### config.mk
export PLATFORM = asap7
export DESIGN_NAME = uart_tx_sched
export DESIGN_NICKNAME = d
export VERILOG_FILES = /design/src/rtl/uart_tx_sched.sv
export SDC_FILE = /design/constraint.sdc
export NUM_CORES = 1
export LEC_CHECK = 0
export BUFFER_PORTS_ARGS = -buffer_cell BUFx4_ASAP7_75t_R
export CAP_MARGIN = 20
export CORE_MARGIN = 0.75
export CORE_UTILIZATION = 40
export CORNER = BC
export DETAILED_ROUTE_END_ITERATION = 10
export MAX_ROUTING_LAYER = M5
export SYNTH_ARGS = -nofsm -noshare
export SYNTH_HDL_FRONTEND = slang
export SYNTH_SLANG_ARGS = --single-unit
### constraint.sdc
# times in ps, capacitances in fF
create_clock -name clk_i -period 338 [get_ports clk_i]
set_clock_uncertainty 5 [all_clocks]
set_input_delay 84.5 -clock clk_i [delete_from_list [all_inputs] [get_ports clk_i]]
set_output_delay 84.5 -clock clk_i [all_outputs]
set_load 10 [all_outputs]
### src/rtl/uart_tx_sched.sv
// Buffered UART transmit scheduler: CPU byte stores are queued in a FIFO and
// handed to the serializer one at a time, with a polled status word.
//
// state      | meaning
// S_IDLE     | waiting for a queued byte and a quiet serializer
// S_LAUNCH   | one-cycle uart_write_en pulse, byte already latched
// S_WAIT_RISE| waiting (bounded) for uart_busy to acknowledge the launch
// S_WAIT_FALL| serializer busy, waiting for it to finish
module uart_tx_sched #(
   parameter int DEPTH        = 16,
   parameter int AW           = 4,
   parameter int BUSY_TIMEOUT = 4
) (
   input  logic        clk_i,
   input  logic        rst_n_i,
   input  logic        wr_en_i,
   input  logic [7:0]  wr_data_i,
   input  logic        clr_overflow_i,
   input  logic        uart_busy_i,
   output logic        uart_write_en_o,
   output logic [7:0]  uart_data_o,
   output logic [31:0] status_word_o
);

   localparam int TW = $clog2(BUSY_TIMEOUT + 1);

   typedef enum logic [1:0] {S_IDLE, S_LAUNCH, S_WAIT_RISE, S_WAIT_FALL} state_t;

   state_t          state_q;
   logic [TW-1:0]   tmr_q;
   logic            write_en_q;
   logic [7:0]      data_q;
   logic [7:0]      mem_q [DEPTH];
   logic [AW-1:0]   wptr_q, rptr_q;
   logic [AW:0]     count_q, count_d;
   logic            ovf_q;
   logic            full, empty, push, pop, tx_idle;

   assign full    = (count_q == (AW+1)'(DEPTH));
   assign empty   = (count_q == '0);
   assign push    = wr_en_i && !full;
   // Pop decision uses the registered count, so a byte pushed this cycle waits one cycle.
   assign pop     = (state_q == S_IDLE) && !empty && !uart_busy_i;
   assign tx_idle = empty && (state_q == S_IDLE) && !uart_busy_i;

   always_comb begin
      count_d = count_q;
      case ({push, pop})
         2'b10:   count_d = count_q + 1'b1;
         2'b01:   count_d = count_q - 1'b1;
         default: count_d = count_q;
      endcase
   end

   always_ff @(posedge clk_i) begin
      if (push) mem_q[wptr_q] <= wr_data_i;
   end

   always_ff @(posedge clk_i or negedge rst_n_i) begin
      if (!rst_n_i) begin
         wptr_q  <= '0;
         rptr_q  <= '0;
         count_q <= '0;
         ovf_q   <= 1'b0;
      end else begin
         if (push) wptr_q <= wptr_q + 1'b1;
         if (pop)  rptr_q <= rptr_q + 1'b1;
         count_q <= count_d;
         if (wr_en_i && full)  ovf_q <= 1'b1;
         else if (clr_overflow_i) ovf_q <= 1'b0;
      end
   end

   always_ff @(posedge clk_i or negedge rst_n_i) begin
      if (!rst_n_i) begin
         state_q    <= S_IDLE;
         tmr_q      <= '0;
         write_en_q <= 1'b0;
         data_q     <= 8'h00;
      end else begin
         write_en_q <= 1'b0;
         case (state_q)
            S_IDLE: begin
               if (pop) begin
                  data_q     <= mem_q[rptr_q];
                  write_en_q <= 1'b1;
                  state_q    <= S_LAUNCH;
               end
            end
            S_LAUNCH: begin
               tmr_q   <= TW'(BUSY_TIMEOUT);
               state_q <= S_WAIT_RISE;
            end
            S_WAIT_RISE: begin
               if (uart_busy_i) begin
                  state_q <= S_WAIT_FALL;
               end else if (tmr_q <= TW'(1)) begin
                  tmr_q   <= '0;
                  state_q <= S_IDLE;
               end else begin
                  tmr_q <= tmr_q - 1'b1;
               end
            end
            S_WAIT_FALL: begin
               if (!uart_busy_i) state_q <= S_IDLE;
            end
            default: state_q <= S_IDLE;
         endcase
      end
   end

   assign uart_write_en_o = write_en_q;
   assign uart_data_o     = data_q;

   always_comb begin
      status_word_o          = '0;
      status_word_o[0]       = !full;
      status_word_o[1]       = empty;
      status_word_o[2]       = tx_idle;
      status_word_o[3]       = ovf_q;
      status_word_o[8 +: AW+1] = count_q;
   end

endmodule

==> results.md, run 1 <==
- Share of post-route cells with drive strength above 1: 0.2356
- WL/cell: 2.150 um
- Critical path required time: 249 ps
- Final Power: 4.274 mW
- Most frequent cells in the layout: AO21x1 (164), NOR2x1 (134), DFFHQNx1 (128)
- Setup TNS: 0 ps
- FF/Latch Area: 47.94 sq um
- DR vias: 6789
- Final hold violation count: 0
- Std-Cell Rows: 60
- Via-to-Cell Ratio: 6.977
- Worst slew margin: 0.6607
- Top post-synthesis cells by area: DFFHQNx1 (34%), AO21x1 (13%), NOR2x1 (11%)
- VDD IR-drop max: 0.01201 V
- Ys flop type: DFFHQNx1
- Gr usage total: 0.1035
- Initial DRC Count: 136
- Clock slew at reported path FFs: 13 ps
- Pwr dens: 36490 nW/um^2
- Post-synth ARST share: 0.1795
- Final cell count without fillers: 973
- Die width: 18.02 um
- Maximum fanout along the worst path: 6
- Worst Setup End Kind: output port
- Clock power share: 0.167
- Comb power frac: 0.441
- Worst slew pin tran: 108.6 ps
- Num Clock Sinks: 156
- Final Max Tran Viols: 0
- Cell count after placement: 941
- Area grow syn2layout: 7.263%
- Root Buffer Master: BUFx4
- Final Cell Area: 117.1 sq um
- Setup WS post-layout: 41.17 ps
- Switch share: 0.3490
- Final core occ: 0.4390
- Yosys reg bits: 156
- Max Buffers Root-to-Sink: 2
- Psw: 1.492 mW
- Crit path DAT: 207 ps
- Mapped Area: 109.2 sq um
- Flop pwr share: 0.391
- Die area: 324.8 sq um
- Hold Path Class: in -> reg
- Multi-input logic area: 51.10 sq um
- Internal: 2.783 mW
- Hpwl dp: 1320 um
- Maxcap violations: 0
- Tmin final: 296.8 ps
- Crit path launch type: flip-flop
- F_max: 3369 MHz
- PortBufs: 30
- Layout fillers: 1350
- Post-CTS Setup Bufs: 0
- Core area: 266.8 sq um
- Initial Util: 0.4093
- Register area share after synthesis: 0.4390
- Final setup fails: 0
- CP Class: reg -> out
- Post-Synthesis Cells: 816
- Post_cts resized: 0
- Distinct cells, synth: 36
- Largest net degree at the start of global routing: 83
- First-pass GRT wire length: 3219 um
- Mean Syn Cell Area: 0.1338 sq um
- Final period utilization: 0.8782
- Yosys top cell by area: DFFHQNx1
- Total grt overflow: 0
- DRC Markers: 0
- Placed cell areas: 111.5 sq um
- Clock Latency Late Sink: 64 ps
- N_diodes: 0
- H-tree depth: 4
- Pre-CTS setup slack: 34.53 ps
- WL final: 2092 um
- Static Leak: 66.59 nW
- Vias in the first global route: 6163
- Die Y: 18.02 um
- Yosys warns: 1
- Top-area cell type share of the netlist area: 0.3418
- Antenna viol nets, final: 0
- Status: completed
- Commonest non-fill, non-tap cell in the layout: AO21x1
- CTS Buf Count: 17
- Pre-antenna DRT Iters: 3
- I/O pin count: 54
- GPL Wtd Cong: 0.5908
- CTS tree: built
- RSZ-0062 raised after global routing: false
- Final hold slack: 23.26 ps
- Final nets: 855
- Cts hold-fix bufs: 0
[cells in the mapped netlist (all sizes together) (9+ instances only)]
cell         n
DFFHQN     128
AO21       181
OR3         10
OA211       17
AO221       16
XNOR2        9
DFFASRHQN   28
OR2          9
OAI22        9
NAND2       22
AND2        56
NOR2       134
INV         50
AND4        18
BUF         89
[worst max-delay path, stage by stage, from the launching register on]
cell and delay (ps):
DFFASRHQNx1 58, AND5x2 35, AND4x1 23, BUFx4 26
[area by class of cell]
type                            instances  share of cell area
Multi-Input combinational cell        519              0.4363
Sequential cell                       156              0.4093
Clock buffer                           26             0.04406
Timing Repair Buffer                   45             0.03834
Tap cell                              120             0.02987
Tie cell                               51             0.01904
Inverter                               50             0.01892
Clock inverter                          6            0.004232
[final timing paths]
check | from | endpoint | slack [ps] | cells past startpoint
max reg2reg | count_q[3] | count_q[3] | 62 | 10
min in group asynchronous | rst_n_i | uart_data_o[6] | 25 | 1
min | clr_overflow_i | ovf_q | 23 | 2
min reg2reg | ovf_q | ovf_q | 34 | 1
max in group asynchronous | rst_n_i | wptr_q[0] | 284 | 1
max | count_q[3] | status_word_o[2] | 41 | 3
[per-layer routing]
layer / global-route usage / routed length [um] / vias up
M4: 0.01746 / 106 / 48
M7: - / 0 / -
M5: 0.01959 / 42 / 0
M3: 0.1567 / 997 / 219
M1: - / - / 2708
M6: - / 0 / 0
M2: 0.1942 / 945 / 3814
[sequential cells by signal, summed over array words and instances, names as in the netlist]
| name | count |
|---|---|
| uart_write_en_o | 1 |
| ovf_q | 1 |
| mem_q | 128 |
| count_q | 5 |
| tmr_q | 3 |
| wptr_q | 4 |
| rptr_q | 4 |
| uart_data_o | 8 |
| state_q | 2 |
[power groups by stage]
stage / Sequential, mW / Clock [mW] / Combinational [mW]
floorplan: 1.63 / 0 / 1.77
global placement: 1.70 / 0 / 1.88
detailed placement: 1.70 / 0 / 1.88
CTS: 1.68 / 0.719 / 1.89
global route: 1.70 / 0.738 / 1.97
finish: 1.67 / 0.714 / 1.89
[logic make-up after synthesis]
| kind of cell | count (synthesis) | synth area share |
|---|---|---|
| AO/OA/AOI/OAI | 244 | 0.2230 |
| XOR/XNOR | 9 | 0.01322 |
| adder cells (fa/ha/maj) | 2 | 0.003738 |
| buffers and inverters | 139 | 0.09226 |
| flip-flops | 156 | 0.4390 |
| other | 2 | 0.0008011 |
| AND/OR/NAND/NOR | 264 | 0.2280 |
Note: power is estimated with default switching activity, not from simulation.
==> inputs of run 2 (changes only) <==
--- a/config.mk
+++ b/config.mk
@@ -5,6 +5,7 @@
 export SDC_FILE = /design/constraint.sdc
 export NUM_CORES = 1
 export LEC_CHECK = 0
+export ABC_AREA = 1
 export BUFFER_PORTS_ARGS = -buffer_cell BUFx4_ASAP7_75t_R
 export CAP_MARGIN = 20
 export CORE_MARGIN = 0.75
==> results.md, run 2 <==
- WL M3: 1006 um (was 997 um)
- Comb power frac: 0.490 (was 0.441)
- Final period utilization: 0.9086 (was 0.8782)
- Antenna viol nets, final: 0 (unchanged)
- Num Clock Sinks: 156 (unchanged)
- Via-to-Cell Ratio: 6.659 (was 6.977)
- Most frequent cells in the layout: NAND2x1 (150), OA21x2 (130), DFFHQNx1 (128) (was AO21x1 (164), NOR2x1 (134), DFFHQNx1 (128))
- Vias in the first global route: 6440 (was 6163)
- Post-Synthesis Cells: 897 (was 816)
- Maxcap violations: 0 (unchanged)
- Yosys warns: 1 (unchanged)
- Yosys top cell by area: DFFHQNx1 (unchanged)
- Max Buffers Root-to-Sink: 2 (unchanged)
- Post_cts resized: 0 (unchanged)
- Total grt overflow: 0 (unchanged)
- VDD IR-drop max: 0.009769 V (was 0.01201 V)
- Worst R2R Setup Slack: 38 ps (was 62 ps)
- PortBufs: 30 (unchanged)
- Largest net degree at the start of global routing: 61 (was 83)
- Die width: 18.90 um (was 18.02 um)
- GPL Wtd Cong: 0.6074 (was 0.5908)
- Maximum fanout along the worst path: 5 (was 6)
- Share of post-route cells with drive strength above 1: 0.2708 (was 0.2356)
- Mapped Area: 121.1 sq um (was 109.2 sq um)
- DRC Markers: 0 (unchanged)
- Critical path required time: 249 ps (about the same)
- Top cells by count, synth: NAND2x1 (150), OA21x2 (130), DFFHQNx1 (128) (was AO21x1 (164), NOR2x1 (134), DFFHQNx1 (128))
- Largest Register: mem_q (unchanged)
- Final Max Tran Viols: 0 (unchanged)
- Final Cell Area: 129.1 sq um (was 117.1 sq um)
- Hpwl dp: 1423 um (was 1320 um)
- Distinct cells, synth: 31 (was 36)
- Static Leak: 72.26 nW (was 66.59 nW)
- Max reg flops: 128 (unchanged)
- Placed cell areas: 123.3 sq um (was 111.5 sq um)
- Setup WS post-layout: 30.90 ps (was 41.17 ps)
- DR vias: 7098 (was 6789)
- Crit path launch type: flip-flop (unchanged)
- Post-CTS Setup Bufs: 0 (unchanged)
- Psw: 1.858 mW (was 1.492 mW)
- Final cell count without fillers: 1066 (was 973)
- Gr usage total: 0.09672 (was 0.1035)
- Clock Latency Late Sink: 63 ps (was 64 ps)
- Global-route track usage on M3: 0.1439 (was 0.1567)
- Clock power share: 0.160 (was 0.167)
- Worst Setup End Kind: output port (unchanged)
- Status: completed (unchanged)
- Crit. Startpoint: count_q[3] (unchanged)
- Internal: 2.684 mW (was 2.783 mW)
- Root Buffer Master: BUFx4 (unchanged)
- I/O pin count: 54 (unchanged)
- Pwr dens: 35180 nW/um^2 (was 36490 nW/um^2)
- Hold Path Class: in -> async (was in -> reg)
- Final setup fails: 0 (unchanged)
- Layout fillers: 1492 (was 1350)
- Setup TNS: 0 ps (unchanged)
- Std-Cell Rows: 64 (was 60)
- Flop pwr share: 0.349 (was 0.391)
- Final Power: 4.542 mW (was 4.274 mW)
- Reg-to-reg startpoint: count_q[3] (unchanged)
- Pre-antenna DRT Iters: 3 (unchanged)
- Final core occ: 0.4297 (was 0.4390)
- Worst slew margin: 0.5545 (was 0.6607)
- CP Class: reg -> out (unchanged)
- Initial Util: 0.4029 (was 0.4093)
- Busiest layer in global routing: M2 (unchanged)
- Cts hold-fix bufs: 0 (unchanged)
- CTS tree: built (unchanged)
- Clock slew at reported path FFs: 15 ps (was 13 ps)
- GR Util M2: 0.1856 (was 0.1942)
- F_max: 3256 MHz (was 3369 MHz)
- Tmin final: 307.1 ps (was 296.8 ps)
- H-tree depth: 4 (unchanged)
- Final hold slack: 19.59 ps (was 23.26 ps)
- WL final: 2091 um (was 2092 um)
- Most instantiated library cell after synthesis: NAND2x1 (was AO21x1)
- Area grow syn2layout: 6.647% (was 7.263%)
- Final nets: 940 (was 855)
- Mean Syn Cell Area: 0.1350 sq um (was 0.1338 sq um)
- Post-synth ARST share: 0.1795 (unchanged)
- Die area: 357.1 sq um (was 324.8 sq um)
- Yosys reg bits: 156 (unchanged)
- Die Y: 18.90 um (was 18.02 um)
- GR Util M4: 0.01748 (was 0.01746)
- First-pass GRT wire length: 3376 um (was 3219 um)
- WL M2: 956 um (was 945 um)
- Switch share: 0.4091 (was 0.3490)
- Final hold violation count: 0 (unchanged)
- Top-area cell type share of the netlist area: 0.3083 (was 0.3418)
- Cell count after placement: 1034 (was 941)
- CTS Buf Count: 17 (unchanged)
- Commonest non-fill, non-tap cell in the layout: NAND2x1 (was AO21x1)
- WL/cell: 1.962 um (was 2.150 um)
- M4 WL: 94 um (was 106 um)
- Crit path DAT: 218 ps (was 207 ps)
- Pre-CTS setup slack: 7.921 ps (was 34.53 ps)
- Initial DRC Count: 110 (was 136)
- RSZ-0062 raised after global routing: false (unchanged)
- Worst slew pin tran: 142.6 ps (was 108.6 ps)
- Ys flop type: DFFHQNx1 (unchanged)
- Core area: 300.5 sq um (was 266.8 sq um)
- Top post-synthesis cells by area: DFFHQNx1 (31%), OA21x2 (11%), NAND2x1 (11%) (was DFFHQNx1 (34%), AO21x1 (13%), NOR2x1 (11%))
- Register area share after synthesis: 0.3960 (was 0.4390)
- N_diodes: 0 (unchanged)
==> run 2: area by class of cell <==
type                            instances  area (sq um)  area share
Multi-Input combinational cell        568         61.31      0.4748
Tap cell                              128         3.732     0.02891
Inverter                               90         3.995     0.03094
Clock buffer                           25         5.205     0.04031
Clock inverter                          7        0.5686    0.004404
Timing Repair Buffer                   41         4.141     0.03207
Sequential cell                       156         47.94      0.3713
Tie cell                               51         2.231     0.01728
==> run 2: critical path, cell delays in order, from the launching register on <==
cell and delay (ps):
DFFASRHQNx1 59, NAND2x2 20, NOR2x2 18, NAND2x1 19, INVx1 10, BUFx4 27
==> run 2: cells by family (layout without fill, tap and decap cells) <==
group                    after synthesis  after routing  synth area share
AO/OA/AOI/OAI                        294            294            0.2676
AND/OR/NAND/NOR                      262            262            0.2222
buffers and inverters                171            163           0.09694
flip-flops                           156            156            0.3960
XOR/XNOR                              10             10           0.01325
adder cells (fa/ha/maj)                2              2          0.003372
other                                  2             51         0.0007225
==> run 2: power groups by stage <==
stage / Sequential [mW] / Clock (mW) / Combinational, mW
3_3_place_gp: 1.61 / 0 / 2.23
2_1_floorplan: 1.55 / 0 / 2.10
3_5_place_dp: 1.61 / 0 / 2.24
4_1_cts: 1.59 / 0.737 / 2.24
6_report: 1.59 / 0.728 / 2.23
5_1_grt: 1.61 / 0.758 / 2.34
==> run 2: per-layer routing <==
metal	part of all wire	up-vias
M1	-	2847
M2	0.46	4006
M3	0.48	200
M4	0.045	45
M5	0.016	0
M6	0	0
M7	0	-
==> run 2: final timing paths <==
path | endpoint | cells past startpoint
worst min register to register | tmr_q[2] | 1
worst max register to register | count_q[3] | 13
min in group clk_i | ovf_q | 2
worst max-delay path | status_word_o[1] | 5
worst min-delay path | ovf_q | 1
max in group asynchronous | rptr_q[3] | 1
==> inputs of run 3 (changes only) <==
--- a/config.mk
+++ b/config.mk
@@ -13,6 +13,7 @@
 export CORNER = BC
 export DETAILED_ROUTE_END_ITERATION = 10
 export MAX_ROUTING_LAYER = M5
+export REMOVE_ABC_BUFFERS = 1
 export SYNTH_ARGS = -nofsm -noshare
 export SYNTH_HDL_FRONTEND = slang
 export SYNTH_SLANG_ARGS = --single-unit
==> results.md, run 3 (synthesized netlist as in run 2, its figures left out) <==
- Core area: 300.5 sq um (unchanged)
- CP Class: reg -> out (unchanged)
- Commonest non-fill, non-tap cell in the layout: NAND2x1 (unchanged)
- Pre-CTS setup slack: -0.1897 ps (was 7.921 ps)
- Clock slew at reported path FFs: 13 ps (was 15 ps)
- Post_cts resized: 0 (unchanged)
- Total grt overflow: 0 (unchanged)
- Std-Cell Rows: 64 (unchanged)
- Final core occ: 0.4322 (was 0.4297)
- Crit path launch type: flip-flop (unchanged)
- First-pass GRT wire length: 3514 um (was 3376 um)
- GPL Wtd Cong: 0.5884 (was 0.6074)
- Gr usage total: 0.1020 (was 0.09672)
- Cts hold-fix bufs: 0 (unchanged)
- Clock power share: 0.156 (was 0.160)
- Cell count after placement: 1034 (unchanged)
- RSZ-0062 raised after global routing: false (unchanged)
- Final nets: 940 (unchanged)
- VDD IR-drop max: 0.006189 V (was 0.009769 V)
- CTS tree: built (unchanged)
- Largest net degree at the start of global routing: 62 (was 61)
- WL final: 2233 um (was 2091 um)
- Antenna viol nets, final: 0 (unchanged)
- PortBufs: 30 (unchanged)
- Post-CTS Setup Bufs: 0 (unchanged)
- Status: completed (unchanged)
- Num Clock Sinks: 156 (unchanged)
- Worst slew margin: 0.5604 (was 0.5545)
- Max reg flops: 128 (unchanged)
- N_diodes: 0 (unchanged)
- Vias in the first global route: 6536 (was 6440)
- Most frequent cells in the layout: NAND2x1 (150), OA21x2 (130), DFFHQNx1 (128) (unchanged)
- R2R cell count: 13 (unchanged)
- Final period utilization: 0.9161 (was 0.9086)
- Max Buffers Root-to-Sink: 2 (unchanged)
- F_max: 3229 MHz (was 3256 MHz)
- Worst slew pin tran: 140.7 ps (was 142.6 ps)
- Initial Util: 0.4029 (unchanged)
- Final hold violation count: 0 (unchanged)
- Share of post-route cells with drive strength above 1: 0.2697 (was 0.2708)
- Tmin final: 309.7 ps (was 307.1 ps)
- Psw: 1.907 mW (was 1.858 mW)
- WL/cell: 2.095 um (was 1.962 um)
- Root Buffer Master: BUFx4 (unchanged)
- Maxcap violations: 0 (unchanged)
- Flop pwr share: 0.346 (was 0.349)
- Hpwl dp: 1449 um (was 1423 um)
- Die Y: 18.90 um (unchanged)
- Crit path DAT: 220 ps (was 218 ps)
- Maximum fanout along the worst path: 5 (unchanged)
- Final cell count without fillers: 1066 (unchanged)
- Final Max Tran Viols: 0 (unchanged)
- Die area: 357.1 sq um (unchanged)
- Internal: 2.664 mW (was 2.684 mW)
- Largest Register: mem_q (unchanged)
- Critical path required time: 249 ps (about the same)
- Layout fillers: 1533 (was 1492)
- Final setup fails: 0 (unchanged)
- Initial DRC Count: 82 (was 110)
- Pwr dens: 35200 nW/um^2 (was 35180 nW/um^2)
- Worst Setup End Kind: output port (unchanged)
- Area grow syn2layout: 7.262% (was 6.647%)
- Hold Path Class: in -> async (unchanged)
- H-tree depth: 4 (unchanged)
- Via-to-Cell Ratio: 6.806 (was 6.659)
- Die width: 18.90 um (unchanged)
- Clock Latency Late Sink: 66 ps (was 63 ps)
- CTS Buf Count: 17 (unchanged)
- Setup WS post-layout: 28.34 ps (was 30.90 ps)
- Comb power frac: 0.497 (was 0.490)
- Static Leak: 72.41 nW (was 72.26 nW)
- DRC Markers: 0 (unchanged)
- DR vias: 7255 (was 7098)
- Pre-antenna DRT Iters: 4 (was 3)
- I/O pin count: 54 (unchanged)
- Switch share: 0.4173 (was 0.4091)
-- run 3: area by class of cell --
| class | count | area [sq um] | area share |
|---|---|---|---|
| Inverter | 90 | 3.980 | 0.03065 |
| Timing Repair Buffer | 41 | 4.432 | 0.03413 |
| Clock inverter | 11 | 1.764 | 0.01358 |
| Multi-Input combinational cell | 568 | 61.31 | 0.4721 |
| Sequential cell | 156 | 47.94 | 0.3691 |
| Tie cell | 51 | 2.231 | 0.01718 |
| Clock buffer | 21 | 4.476 | 0.03447 |
| Tap cell | 128 | 3.732 | 0.02874 |
-- run 3: worst paths after layout --
path                                start          endpoint  slack (ps)
setup / recovery               count_q[3]  status_word_o[1]          28
hold / removal                    rst_n_i          tmr_q[1]          18
setup reg to reg               count_q[3]        count_q[3]          31
hold reg to reg                  tmr_q[2]          tmr_q[2]          33
max in group asynchronous         rst_n_i    uart_data_o[1]         280
min in group clk_i         clr_overflow_i             ovf_q          22
-- run 3: stage by stage --
| stage | TNS, ps | area (sq um) | power, mW | hold slack (ps) |
|---|---|---|---|---|
| after floorplan | -2984 | 115.4 | 3.676 | 30.87 |
| after global placement | 0 | 123.6 | 3.871 | 32.75 |
| after detailed placement | -0.1897 | 123.6 | 3.874 | 32.57 |
| after CTS | 0 | 129.9 | 4.585 | 22.94 |
| after global routing | 0 | 129.9 | 4.728 | 15.39 |
| final | 0 | 129.9 | 4.571 | 17.85 |
-- run 3: power groups by stage --
stage	logic, mW	clock network (mW)	registers, mW
after detailed placement	2.27	0	1.61
final	2.27	0.715	1.58
after floorplan	2.00	0	1.68
after CTS	2.28	0.720	1.59
after global placement	2.26	0	1.61
after global routing	2.38	0.741	1.61
-- run 3: metal layers --
layer / global-route usage / vias to the layer above / routed length [um]
M5: 0.01576 / 0 / 32
M2: 0.1840 / 4149 / 980
M1: - / 2847 / -
M4: 0.01705 / 35 / 95
M3: 0.1628 / 224 / 1125
M6: - / 0 / 0
M7: - / - / 0
-- run 3: worst max-delay path: stages (launching register included) --
cell and delay (ps):
DFFASRHQNx1 59, NAND2x2 20, NOR2x2 18, NAND2x1 18, INVx1 11, BUFx4 27
